[src/rtl/mac_seq_ctrl.sv]
// mac_seq_ctrl: sequences one dot product through an external MAC unit.
// It reads N_TAPS sample/coefficient pairs from synchronous memories, feeds
// them to the MAC, waits out the MAC pipeline, and then presents the
// accumulated result (raw and shifted/saturated) on a valid/ready stream.
module mac_seq_ctrl #(
  parameter int N_TAPS    = 8,
  parameter int ADDR_W    = 4,
  parameter int OUT_SHIFT = 0
) (
  input  logic                     clk,
  input  logic                     reset,
  input  logic                     start,
  input  logic        [ADDR_W-1:0] smp_base,
  output logic                     busy,
  output logic                     smp_rd_en,
  output logic        [ADDR_W-1:0] smp_rd_addr,
  output logic                     coef_rd_en,
  output logic        [ADDR_W-1:0] coef_rd_addr,
  input  logic signed [15:0]       smp_rd_data,
  input  logic signed [15:0]       coef_rd_data,
  output logic                     mac_rst_n,
  output logic                     mac_ce,
  output logic signed [15:0]       mac_a,
  output logic signed [15:0]       mac_b,
  input  logic signed [31:0]       mac_result,
  output logic                     out_valid,
  input  logic                     out_ready,
  output logic signed [15:0]       out_data,
  output logic signed [31:0]       out_raw
);

  // One extra bit so the tap counter can be compared against N_TAPS = 2^ADDR_W.
  localparam int CNT_W = ADDR_W + 1;

  typedef enum logic [2:0] {IDLE, CLEAR, RUN, DRAIN, OUT} state_t;

  state_t                    state_q, state_d;
  logic        [CNT_W-1:0]   cnt_q, cnt_d;
  logic        [ADDR_W-1:0]  base_q, base_d;
  logic                      rd_en_q, rd_en_d;
  logic        [ADDR_W-1:0]  smp_addr_q, smp_addr_d;
  logic        [ADDR_W-1:0]  coef_addr_q, coef_addr_d;
  logic                      busy_q, busy_d;
  logic                      valid_q, valid_d;
  logic signed [31:0]        raw_q, raw_d;
  logic signed [15:0]        data_q, data_d;
  logic signed [31:0]        shifted;
  logic signed [15:0]        sat_val;
  logic        [CNT_W-1:0]   cnt_p2;
  logic        [ADDR_W-1:0]  base_p1;
  logic                      in_run;

  // Floor shift of the MAC result, then clamp into the 16-bit signed range.
  always_comb begin
    shifted = mac_result >>> OUT_SHIFT;
    if (shifted > 32'sd32767) begin
      sat_val = 16'sh7FFF;
    end else if (shifted < -32'sd32768) begin
      sat_val = 16'sh8000;
    end else begin
      sat_val = shifted[15:0];
    end
  end

  // Next-state and next-output decode; read requests run one cycle ahead of
  // the data the MAC consumes, so each state requests the following tap.
  always_comb begin
    state_d     = state_q;
    cnt_d       = cnt_q;
    base_d      = base_q;
    rd_en_d     = 1'b0;
    smp_addr_d  = '0;
    coef_addr_d = '0;
    valid_d     = valid_q;
    raw_d       = raw_q;
    data_d      = data_q;
    cnt_p2      = cnt_q + CNT_W'(2);
    base_p1     = base_q + ADDR_W'(1);
    unique case (state_q)
      IDLE: begin
        if (start) begin
          state_d     = CLEAR;
          base_d      = smp_base;
          rd_en_d     = 1'b1;
          smp_addr_d  = smp_base;
          coef_addr_d = '0;
        end
      end
      CLEAR: begin
        state_d = RUN;
        cnt_d   = '0;
        if (N_TAPS > 1) begin
          rd_en_d     = 1'b1;
          smp_addr_d  = base_p1;
          coef_addr_d = ADDR_W'(1);
        end
      end
      RUN: begin
        if (cnt_q == CNT_W'(N_TAPS - 1)) begin
          state_d = DRAIN;
          cnt_d   = '0;
        end else begin
          cnt_d = cnt_q + CNT_W'(1);
          if (cnt_p2 < CNT_W'(N_TAPS)) begin
            rd_en_d     = 1'b1;
            smp_addr_d  = base_q + cnt_p2[ADDR_W-1:0];
            coef_addr_d = cnt_p2[ADDR_W-1:0];
          end
        end
      end
      DRAIN: begin
        // Two cycles: MAC input register, then its accumulate stage.
        if (cnt_q[0]) begin
          state_d = OUT;
          cnt_d   = '0;
          valid_d = 1'b1;
          raw_d   = mac_result;
          data_d  = sat_val;
        end else begin
          cnt_d = CNT_W'(1);
        end
      end
      OUT: begin
        if (out_ready) begin
          state_d = IDLE;
          valid_d = 1'b0;
        end
      end
      default: state_d = IDLE;
    endcase
    busy_d = (state_d != IDLE);
  end

  // State and registered outputs, cleared by synchronous reset.
  always_ff @(posedge clk) begin
    if (reset) begin
      state_q     <= IDLE;
      cnt_q       <= '0;
      base_q      <= '0;
      rd_en_q     <= 1'b0;
      smp_addr_q  <= '0;
      coef_addr_q <= '0;
      busy_q      <= 1'b0;
      valid_q     <= 1'b0;
      raw_q       <= '0;
      data_q      <= '0;
    end else begin
      state_q     <= state_d;
      cnt_q       <= cnt_d;
      base_q      <= base_d;
      rd_en_q     <= rd_en_d;
      smp_addr_q  <= smp_addr_d;
      coef_addr_q <= coef_addr_d;
      busy_q      <= busy_d;
      valid_q     <= valid_d;
      raw_q       <= raw_d;
      data_q      <= data_d;
    end
  end

  // Outputs are forced to their idle values for as long as reset is held.
  assign busy         = busy_q & ~reset;
  assign out_valid    = valid_q & ~reset;
  assign out_raw      = reset ? 32'sd0 : raw_q;
  assign out_data     = reset ? 16'sd0 : data_q;
  assign smp_rd_en    = rd_en_q & ~reset;
  assign coef_rd_en   = rd_en_q & ~reset;
  assign smp_rd_addr  = reset ? '0 : smp_addr_q;
  assign coef_rd_addr = reset ? '0 : coef_addr_q;

  // Read data flows straight into the MAC while running; zero otherwise.
  assign in_run    = (state_q == RUN) && !reset;
  assign mac_ce    = in_run;
  assign mac_a     = in_run ? smp_rd_data : 16'sd0;
  assign mac_b     = in_run ? coef_rd_data : 16'sd0;
  assign mac_rst_n = !reset && (state_q != CLEAR);

endmodule

[config.mk]
export PLATFORM = asap7
export DESIGN_NAME = mac_seq_ctrl
export DESIGN_NICKNAME = d
export VERILOG_FILES = /design/src/rtl/mac_seq_ctrl.sv
export SDC_FILE = /design/constraint.sdc
export NUM_CORES = 1
export LEC_CHECK = 0
export BUFFER_PORTS_ARGS = -buffer_cell BUFx4_ASAP7_75t_R
export CORE_ASPECT_RATIO = 0.8
export CORE_MARGIN = 1
export CORE_UTILIZATION = 50
export CORNER = TC
export DETAILED_ROUTE_END_ITERATION = 12
export GPL_ROUTABILITY_DRIVEN = 0
export GPL_TIMING_DRIVEN = 1
export HOLD_SLACK_MARGIN = 3.0
export PLACE_DENSITY = 0.79
export SLEW_MARGIN = 30
export SYNTH_ARGS = -nofsm -noshare
export SYNTH_HDL_FRONTEND = slang
export SYNTH_SLANG_ARGS = --single-unit
[constraint.sdc]
# times in ps, capacitances in fF
create_clock -name clk -period 290 [get_ports clk]
set_input_delay 14.5 -clock clk [delete_from_list [all_inputs] [get_ports clk]]
set_output_delay 14.5 -clock clk [all_outputs]
set_load 5 [all_outputs]
# Yosys cells after proc, flatten, opt, wreduce, memory -nomap -nowiden
# Index checks and enable logic that the tools add are counted.
totals:
  reg_bits: 71
  elab_cells: 69
  in_bits: 72
op_classes:
  n_lt_le_gt_ge: 3
  reduce_logical: 10
  muxes: 30
  n_bitwise: 4
  addsub: 4
  eq_ne: 8
ops:
  columns: ["operator", "n"]
  rows:
  - ["16-bit two-way mux", 5]
  - ["32-bit by 16-bit greater-than comparator with 1-bit output (second input constant)", 1]
  - ["32-bit by 16-bit less-than comparator with 1-bit output (second input constant)", 1]
  - ["32-bit two-way mux", 1]
  - ["4-bit two-way mux", 7]
  - ["3-bit case mux with 5 select lines", 1]
  - ["5-bit case mux with 3 select lines", 1]
  - ["3-bit two-way mux", 4]
  - ["4-bit case mux with 3 select lines", 1]
  - ["4-bit case mux with 2 select lines", 1]
  - ["3-bit by 2-bit equality test with 1-bit output (second input constant)", 2]
  - ["1-bit two-way mux", 6]
  - ["3-bit nonzero test", 2]
  - ["5-bit by 1-bit adder with 5-bit output (second input constant)", 1]
  - ["5-bit by 2-bit adder with 5-bit output (second input constant)", 1]
  - ["5-bit by 3-bit equality test with 1-bit output (second input constant)", 1]
  - ["5-bit by 4-bit less-than comparator with 1-bit output (second input constant)", 1]
  - ["5-bit two-way mux", 1]
  - ["4-bit by 1-bit adder with 4-bit output (second input constant)", 1]
  - ["4-bit adder", 1]
  - ["2-bit != test (second input constant)", 2]
  - ["2-bit AND reduction", 2]
  - ["1-bit AND", 3]
  - ["3-bit by 1-bit equality test with 1-bit output (second input constant)", 1]
  - ["other kinds (10)", 11]

# Longest topological paths before layout
# Gate-level depths: netlist (run 1).
logic_depth:
  depth_word: 5
  mapped_depth: 8
  mapped_depth_nobuf: 7

# Worst setup path before layout (run 1)
# No wires, ideal clock.
synth_timing:
  path_kind: "reg-to-reg"
  from: "register base_q[0]"
  to: "register smp_addr_q[3]"
  path_slack_ps: 35.1
  arrival_ps: 249.6
  period_less_slack_ps: 254.9
  setup_ps: 5.4
  stages_incl_launch_ff: 9
  required_ps: 284.6
  cell_sequence: "DFFHQNx1 BUFx2 NOR2x1 FAx1 INVx1 FAx1 XOR2x2 AO222x2 AND2x2"
synth_between:
  elab_chain_len: 4
  elab_cells_between_ends: 5
  classes_between: "add/sub: 2; mux: 3"
synth_lines:
  columns: ["item", "line_no", "rtl"]
  rows:
  - ["start, declared", "39", "logic [ADDR_W-1:0] base_q, base_d;"]
  - ["start signal, assigned", "150", "base_q <= base_d;"]
  - ["4-bit adder", "106", "smp_addr_d = base_q + cnt_p2[ADDR_W-1:0];"]
  - ["4-bit two-way mux", "104", "if (cnt_p2 < CNT_W'(N_TAPS)) begin"]
  - ["4-bit two-way mux", "99", "if (cnt_q == CNT_W'(N_TAPS - 1)) begin"]
  - ["4-bit case mux with 3 select lines (*)", "79", "unique case (state_q)"]
  - ["end signal, assigned", "152", "smp_addr_q <= smp_addr_d;"]
  - ["end, declared", "41", "logic [ADDR_W-1:0] smp_addr_q, smp_addr_d;"]
# Every way passes the cells marked *; elsewhere a longest branch is shown, timed or not.
# A chain may end at the register's enable or synchronous reset.

# Worst setup path after layout (run 1)
layout_timing:
  from: "register state_q[2]"
  to: "output mac_a[3]"
layout_between:
  elab_chain_len: 3
layout_lines:
  columns: ["item", "line_no", "rtl"]
  rows:
  - ["start, declared", "37", "state_t state_q, state_d;"]
  - ["start signal, assigned", "148", "state_q <= state_d;"]
  - ["3-bit by 2-bit equality test with 1-bit output", "172", "assign in_run = (state_q == RUN) && !reset;"]
  - ["1-bit logical AND", "172", null]
  - ["16-bit two-way mux", "174", "assign mac_a = in_run ? smp_rd_data : 16'sd0;"]
  - ["end, declared", "23", "output logic signed [15:0] mac_a,"]
# No other way between the ends.

==> results of run 1 <==
==> registers in the layout, summed over array words and instances (netlist names) <==
name / count
coef_addr_q: 3
state_q: 3
valid_q: 1
smp_addr_q: 4
base_q: 4
raw_q: 32
cnt_q: 5
data_q: 15
rd_en_q: 1
busy_q: 1
==> cell families after synthesis <==
kind of cell               share of synthesized area
and+or+nand+nor                                0.319
AOI/OAI and AO/OA                              0.201
DFF                                            0.377
buffers and inverters                         0.0793
xor gates and xnor gates                      0.0150
adders and majority gates                    0.00766
other                                       0.000821
==> layer usage <==
layer,vias up,share of wire
M2,2331,0.38
M6,0,0
M5,0,0.057
M1,1782,-
M3,336,0.42
M4,84,0.14
M7,-,0
==> worst min path at each step <==
stage / startpoint / to / slack (ps) / cells past startpoint
6_report: mac_result[4] / data_q[4] / 5 / 4
5_1_grt: mac_result[8] / data_q[8] / 4 / 4
4_1_cts: mac_result[4] / data_q[4] / 4 / 4
3_5_place_dp: out_ready / state_q[2] / 54 / 3
3_3_place_gp: out_ready / state_q[2] / 54 / 3
2_1_floorplan: out_ready / state_q[2] / 27 / 2
==> final cells by class <==
type,count,area [µm²]
sequential,69,20.1
inverter,18,0.816
clock inverter,4,0.365
tap,66,1.92
tie,1,0.0437
clock buffer,12,1.31
fill,505,27.4
multi-input combinational,280,29.0
timing repair buffer,217,21.4
==> layout by cell type, fill, tap and decap left out, drive strengths merged <==
cell type  count
AO222          2
AND2          10
BUF          229
AO22           1
NOR2          63
AOI21          5
AO32           2
DFFHQN        69
AND5           2
XOR2           5
OA211         37
OAI21          2
NAND2         54
OR3            8
INV           22
OR5            2
AOI221        15
AO21          12
OA21           6
AND4           4
OR2            3
TIELO          1
AND3          36
OR4            8
FA             2
AO221          1
==> per-stage QoR <==
step	utilization	setup slack, ps	setup TNS (ps)	cell area, µm²
6_report	0.733	5.33	0	75.1
5_1_grt	0.733	-0.856	-3.39	75.1
4_1_cts	0.728	0.898	0	74.6
3_5_place_dp	0.682	28.3	0	69.9
3_3_place_gp	0.682	33.0	0	69.9
2_1_floorplan	-	35.1	0	53.3
==> critical path, stage by stage (launching register included) <==
cell      delay [ps]
DFFHQNx2          78
AND3x4            45
BUFx12f           24
AND3x1            23
BUFx4             30
==> power by group <==
| group | total, mW | leakage (nW) | switching [mW] | internal [mW] |
|---|---|---|---|---|
| Clock | 0.193 | 2.02 | 0.106 | 0.0871 |
| Sequential | 0.295 | 15.3 | 0.00571 | 0.289 |
| Combinational | 0.133 | 62.1 | 0.0639 | 0.0690 |
==> repair_timing <==
action / in CTS / in global routing
endpoints found under the setup margin: 34 / 30
pin swaps: 0 / 0
setup buffers: 0 / 2
endpoints found under the hold margin: 52 / 2
resized for setup: 6 / 13
hold buffers: 37 / 2
gates cloned: 0 / 0
==> summary.txt, run 1 <==
Outcome
  – Outcome: finished, final reports clean

Synthesis
  – Synth top area share: 0.377
  – Yosys warnings: 1
  – Most used flip-flop cell after synthesis: DFFHQNx1
  – Synth area leaders: DFFHQNx1, NOR2x1, NAND2x1
  – Synth unique cells: 32
  – Async S/R FF share, synth: 0
  – Top cell type by total area after synthesis: DFFHQNx1
  – Post-synth net total: about 480
  – Register area share after synthesis: 0.377
  – Post-Syn Instances: 410
  – Top-count cell post-synth: DFFHQNx1
  – Top post-synthesis cells by count: DFFHQNx1, NOR2x1, NAND2x1
  – Mapped Area: 53.3 µm²
  – #FFs+latches synth: 69
  – Syn avg cell area: about 0.13 µm²

Critical path
  – Kind of launch point of the worst setup path: flop
  – Reg2Reg Depth: 5
  – Critical path class: flop to primary output
  – Crit Path Max Fanout: 33
  – Worst setup endpoint: mac_a[3]
  – Worst path required time: ~280 ps
  – R2R Setup Slk: 29 ps
  – Crit path DAT: between 200 and 300 ps
  – Endpoint class of the critical path: primary output
  – RR Endpoint: raw_q[12]
  – Critical path origin: state_q[2]
  – Reg2reg start: state_q[0]

STA
  – Slew at the pin closest to its max-slew limit: 193 ps
  – Max Freq: 3.51 GHz
  – Max-slew violation count: 0
  – Endpoints failing setup: 0
  – Final Hold Slack: 5.33 ps
  – Tmin final: roughly 280 ps
  – Slew HR: 0.397
  – Fin crit share: 0.982
  – Fin. Hold Viols: 0
  – Fin Clk Skew: ~4.2 ps

Drt
  – Via Count: roughly 4500
  – Drt drc: 0
  – M3 routed WL: approximately 540 µm
  – M2 WL: between 400 and 500 µm
  – WL per Instance: around 1.9 µm
  – Routed Antenna Nets: 0
  – Routed WL: ~1300 µm
  – Initial DRT Pass Iterations: 3
  – DR iter-0 viols: 110
  – M4 Wirelength: between 150 and 200 µm
  – Vias per cell: between 6 and 7

Finish
  – Nets: 670
  – Antenna Cells: 0
  – Share of layout cells above drive strength 1: 0.506
  – Synth-to-layout area growth: 40.9%
  – Final instance count without filler cells: 667

Clocking
  – CTS tree: built
  – Cts bufs inserted: 9
  – Buffer depth of the longest clock path: 2
  – H-tree depth: 3
  – Skew-Pair Late Insertion Delay: between 60 and 70 ps
  – Clock sink count: 69
  – Root buf cell: BUFx4
  – Worst-path clk slew: around 25 ps

Floorplan
  – Initial Util: 0.520
  – Core ar.: about 100 µm²
  – Die H: approximately 11 µm
  – Die area: about 150 µm²
  – Boundary pin count: around 170
  – Die W: around 14 µm
  – Row count: 33

Global routing
  – Largest net degree at the start of global routing: 80
  – GR Layer Usage M3: 0.181
  – Busiest grt layer: M2
  – GRT M4 Usage: 0.0640
  – Vias in the first global route: 4350
  – Gr ovfl total: 0
  – M2 Usage GRT: 0.230
  – First-pass GRT wire length: 2050 µm
  – Total global-route track usage: 0.104

Placed design
  – IO Port Bufs: 164
  – Placed wire-length estimate: between 900 and 1000 µm
  – Placed cell count: a little over 600

Power
  – Power density cells: 8280 nW/µm²
  – Max VDD drop: 2.38 mV
  – Total Power: a little over 600 µW
  – Pleak: around 79 nW

Run
  – Max-cap violations: 0

Hold path
  – Hold Path Class: input pin to flop
No activity file was read; power rests on OpenSTA's default activity.
==> run 2: changes to the inputs <==
REMOVE_ABC_BUFFERS = 1   (was unset)
==> run 2 against run 1 <==
Against the previous run: fmax rose by 2.4%; clock power grew 14%; clock skew down 0.27 ps; non-clock buffer count is 9 higher; utilization increased by 0.83 points; hold slack better by 0.39 ps; die area did not move; final cell count up 1.3%; sequential power barely moved; combinational power about the same; setup slack better by 6.6 ps.
==> summary.txt, run 2 (synthesized netlist as in run 1, its figures left out) <==
Outcome
  – Outcome: finished, final reports clean

Finish
  – Nets: 679 (+1.3%)
  – Largest register FFs: 32 (unchanged)
  – Share of layout cells above drive strength 1: 0.513 (+0.00729)
  – Antenna Cells: 0 (unchanged)
  – Largest register by flop count: raw_q
  – Top Registers: raw_q: 32 flops, data_q: 15 flops, cnt_q: 5 flops
  – Most frequent cells in the layout: BUFx4, DFFHQNx1, NOR2x1, NAND2x1, BUFx2
  – Synth-to-layout area growth: 42.5%
  – Commonest non-fill, non-tap cell in the layout: BUFx4

Clocking
  – Cts bufs inserted: 9 (unchanged)
  – Root buf cell: BUFx4
  – H-tree depth: 3 (unchanged)
  – Clock sink count: 69 (unchanged)
  – Buffer depth of the longest clock path: 2 (unchanged)
  – Skew-Pair Late Insertion Delay: 63 ps (about the same)
  – Worst-path clk slew: 24 ps (about the same)
  – CTS tree: built

Critical path
  – Crit path DAT: 264 ps (-7 ps)
  – Reg2reg start: base_q[1]
  – Worst-path cell chain: INVx2, AND3x4, BUFx12f, AND3x1, BUFx4
  – CP max stage cell: DFFHQNx1
  – Kind of launch point of the worst setup path: flop
  – CP max stage delay: 63 ps (-16 ps)
  – Crit Path Max Fanout: 33 (unchanged)
  – R2R Setup Slk: 26 ps (-3 ps)
  – Endpoint class of the critical path: primary output
  – Critical path class: flop to primary output
  – RR Endpoint: smp_addr_q[3]
  – Worst path required time: 276 ps (about the same)
  – Reg2Reg Depth: 7 (+2)

Hold path
  – Hold Path Depth: 4 (unchanged)
  – Min-delay src: mac_result[14]
  – Hold Path Class: input pin to flop
  – Hold Path Sink: data_q[14]

Power
  – Max VDD drop: 3.55 mV (+49%)
  – Sw Ratio: 0.271 (-0.0121)
  – Pint: 474 µW (+6.4%)
  – Combinational power share: 0.207 (-0.007)
  – Clock network power share: 0.339 (+0.028)
  – Total Power: 651 µW (+4.7%)
  – Power density cells: 8570 nW/µm² (+3.5%)
  – Sequential power share: 0.454 (-0.021)
  – NetSw: 176 µW (+0.19%)
  – Pleak: 80.6 nW (+1.5%)

STA
  – Slew at the pin closest to its max-slew limit: 86.4 ps (-106 ps)
  – Max Freq: 3.60 GHz (+2.4%)
  – Setup_tns: 0 ps (unchanged)
  – Fin Clk Skew: 3.90 ps (-0.267 ps)
  – Fin. Hold Viols: 0 (unchanged)
  – Max-slew violation count: 0 (unchanged)
  – Fin crit share: 0.959 (-0.0227)
  – Slew HR: 0.730 (+0.333)
  – RSZ-0062 raised after global routing: false
  – Endpoints failing setup: 0 (unchanged)
  – Tmin final: 278 ps (-6.58 ps)

Drt
  – Routed WL: 1250 µm (-1.7%)
  – Vias per cell: 6.66 (-2.0%)
  – M3 routed WL: 550 µm (+2.2%)
  – Via Count: 4500 (-0.73%)
  – Top sig layer: M5
  – Drt drc: 0 (unchanged)
  – M4 Wirelength: 178 µm (-1.7%)
  – M2 WL: 463 µm (-3.1%)
  – DR iter-0 viols: 98 (-11%)
  – WL per Instance: 1.85 µm (-3.0%)
  – Routed Antenna Nets: 0 (unchanged)
  – Initial DRT Pass Iterations: 3 (unchanged)

Floorplan
  – Die W: 13.5 µm (unchanged)
  – Die H: 11.2 µm (unchanged)
  – Row count: 33 (unchanged)
  – Die area: 152 µm² (unchanged)
  – Core ar.: 102 µm² (unchanged)
  – Boundary pin count: 166 (unchanged)
  – Initial Util: 0.520 (unchanged)

Placed design
  – Placed wire-length estimate: 939 µm (+1.4%)
  – IO Port Bufs: 164 (unchanged)

Run
  – Max-cap violations: 0 (unchanged)

Global routing
  – Largest net degree at the start of global routing: 45 (-44%)
  – First-pass GRT wire length: 2010 µm (-1.9%)
  – Vias in the first global route: 4331 (-0.44%)
  – Gr ovfl total: 0 (unchanged)
  – Total global-route track usage: 0.102 (-0.00151)
run 2: area by class of cell:
type,count,area [µm²]
Multi-Input combinational cell,280,29.0
Fill cell,521,26.5
Timing Repair Buffer,226,22.0
Sequential cell,69,20.1
Tap cell,66,1.92
Clock buffer,12,1.63
Inverter,18,0.816
Clock inverter,4,0.321
Tie cell,1,0.0437
run 2: repair_timing:
item	CTS	global route
setup buffers	0	5
hold buffers	38	4
hold endpoints to repair	52	4
setup endpoints to repair	33	34
resized for setup	4	3
cloned	0	0
run 2: how the worst max path moves through the flow:
| stage | startpoint | to |
|---|---|---|
| floorplan | state_q[2] | data_q[0] |
| global placement | state_q[0] | raw_q[22] |
| detailed placement | base_q[1] | smp_addr_q[3] |
| CTS | state_q[0] | mac_a[14] |
| global route | state_q[0] | mac_rst_n |
| finish | state_q[1] | mac_b[12] |
run 2: power by group through the flow:
| stage | Sequential [mW] | Combinational (mW) | Clock, mW |
|---|---|---|---|
| finish | 0.295 | 0.135 | 0.220 |
| global route | 0.296 | 0.140 | 0.230 |
| CTS | 0.295 | 0.133 | 0.221 |
| detailed placement | 0.307 | 0.122 | 0 |
| global placement | 0.307 | 0.121 | 0 |
| floorplan | 0.308 | 0.0614 | 0 |
run 2: layer usage:
layer | track usage | vias to the layer above
M1 | - | 1800
M2 | 0.224 | 2305
M3 | 0.183 | 320
M4 | 0.0640 | 75
M5 | 0.0366 | 0
M6 | 0 | 0
M7 | 0 | -
run 2: worst max-delay path: cells and delay by family (launching register included):
kind	cells	cell delay, ps
DFF	1	63
buffers and inverters	3	73
and+or+nand+nor	2	60
run 2: stage by stage:
step | utilization | setup slack, ps | instance area, µm² | cells | hold WS [ps]
after floorplan | - | -118 | 49.9 | 368 | 9.21
after global placement | 0.685 | 37.4 | 70.2 | 613 | 54.2
after detailed placement | 0.685 | 27.9 | 70.2 | 613 | 53.8
after CTS | 0.734 | 0.553 | 75.2 | 667 | 3.03
after global routing | 0.741 | 3.29 | 75.9 | 676 | 3.06
final | 0.741 | 11.9 | 75.9 | 676 | 5.72
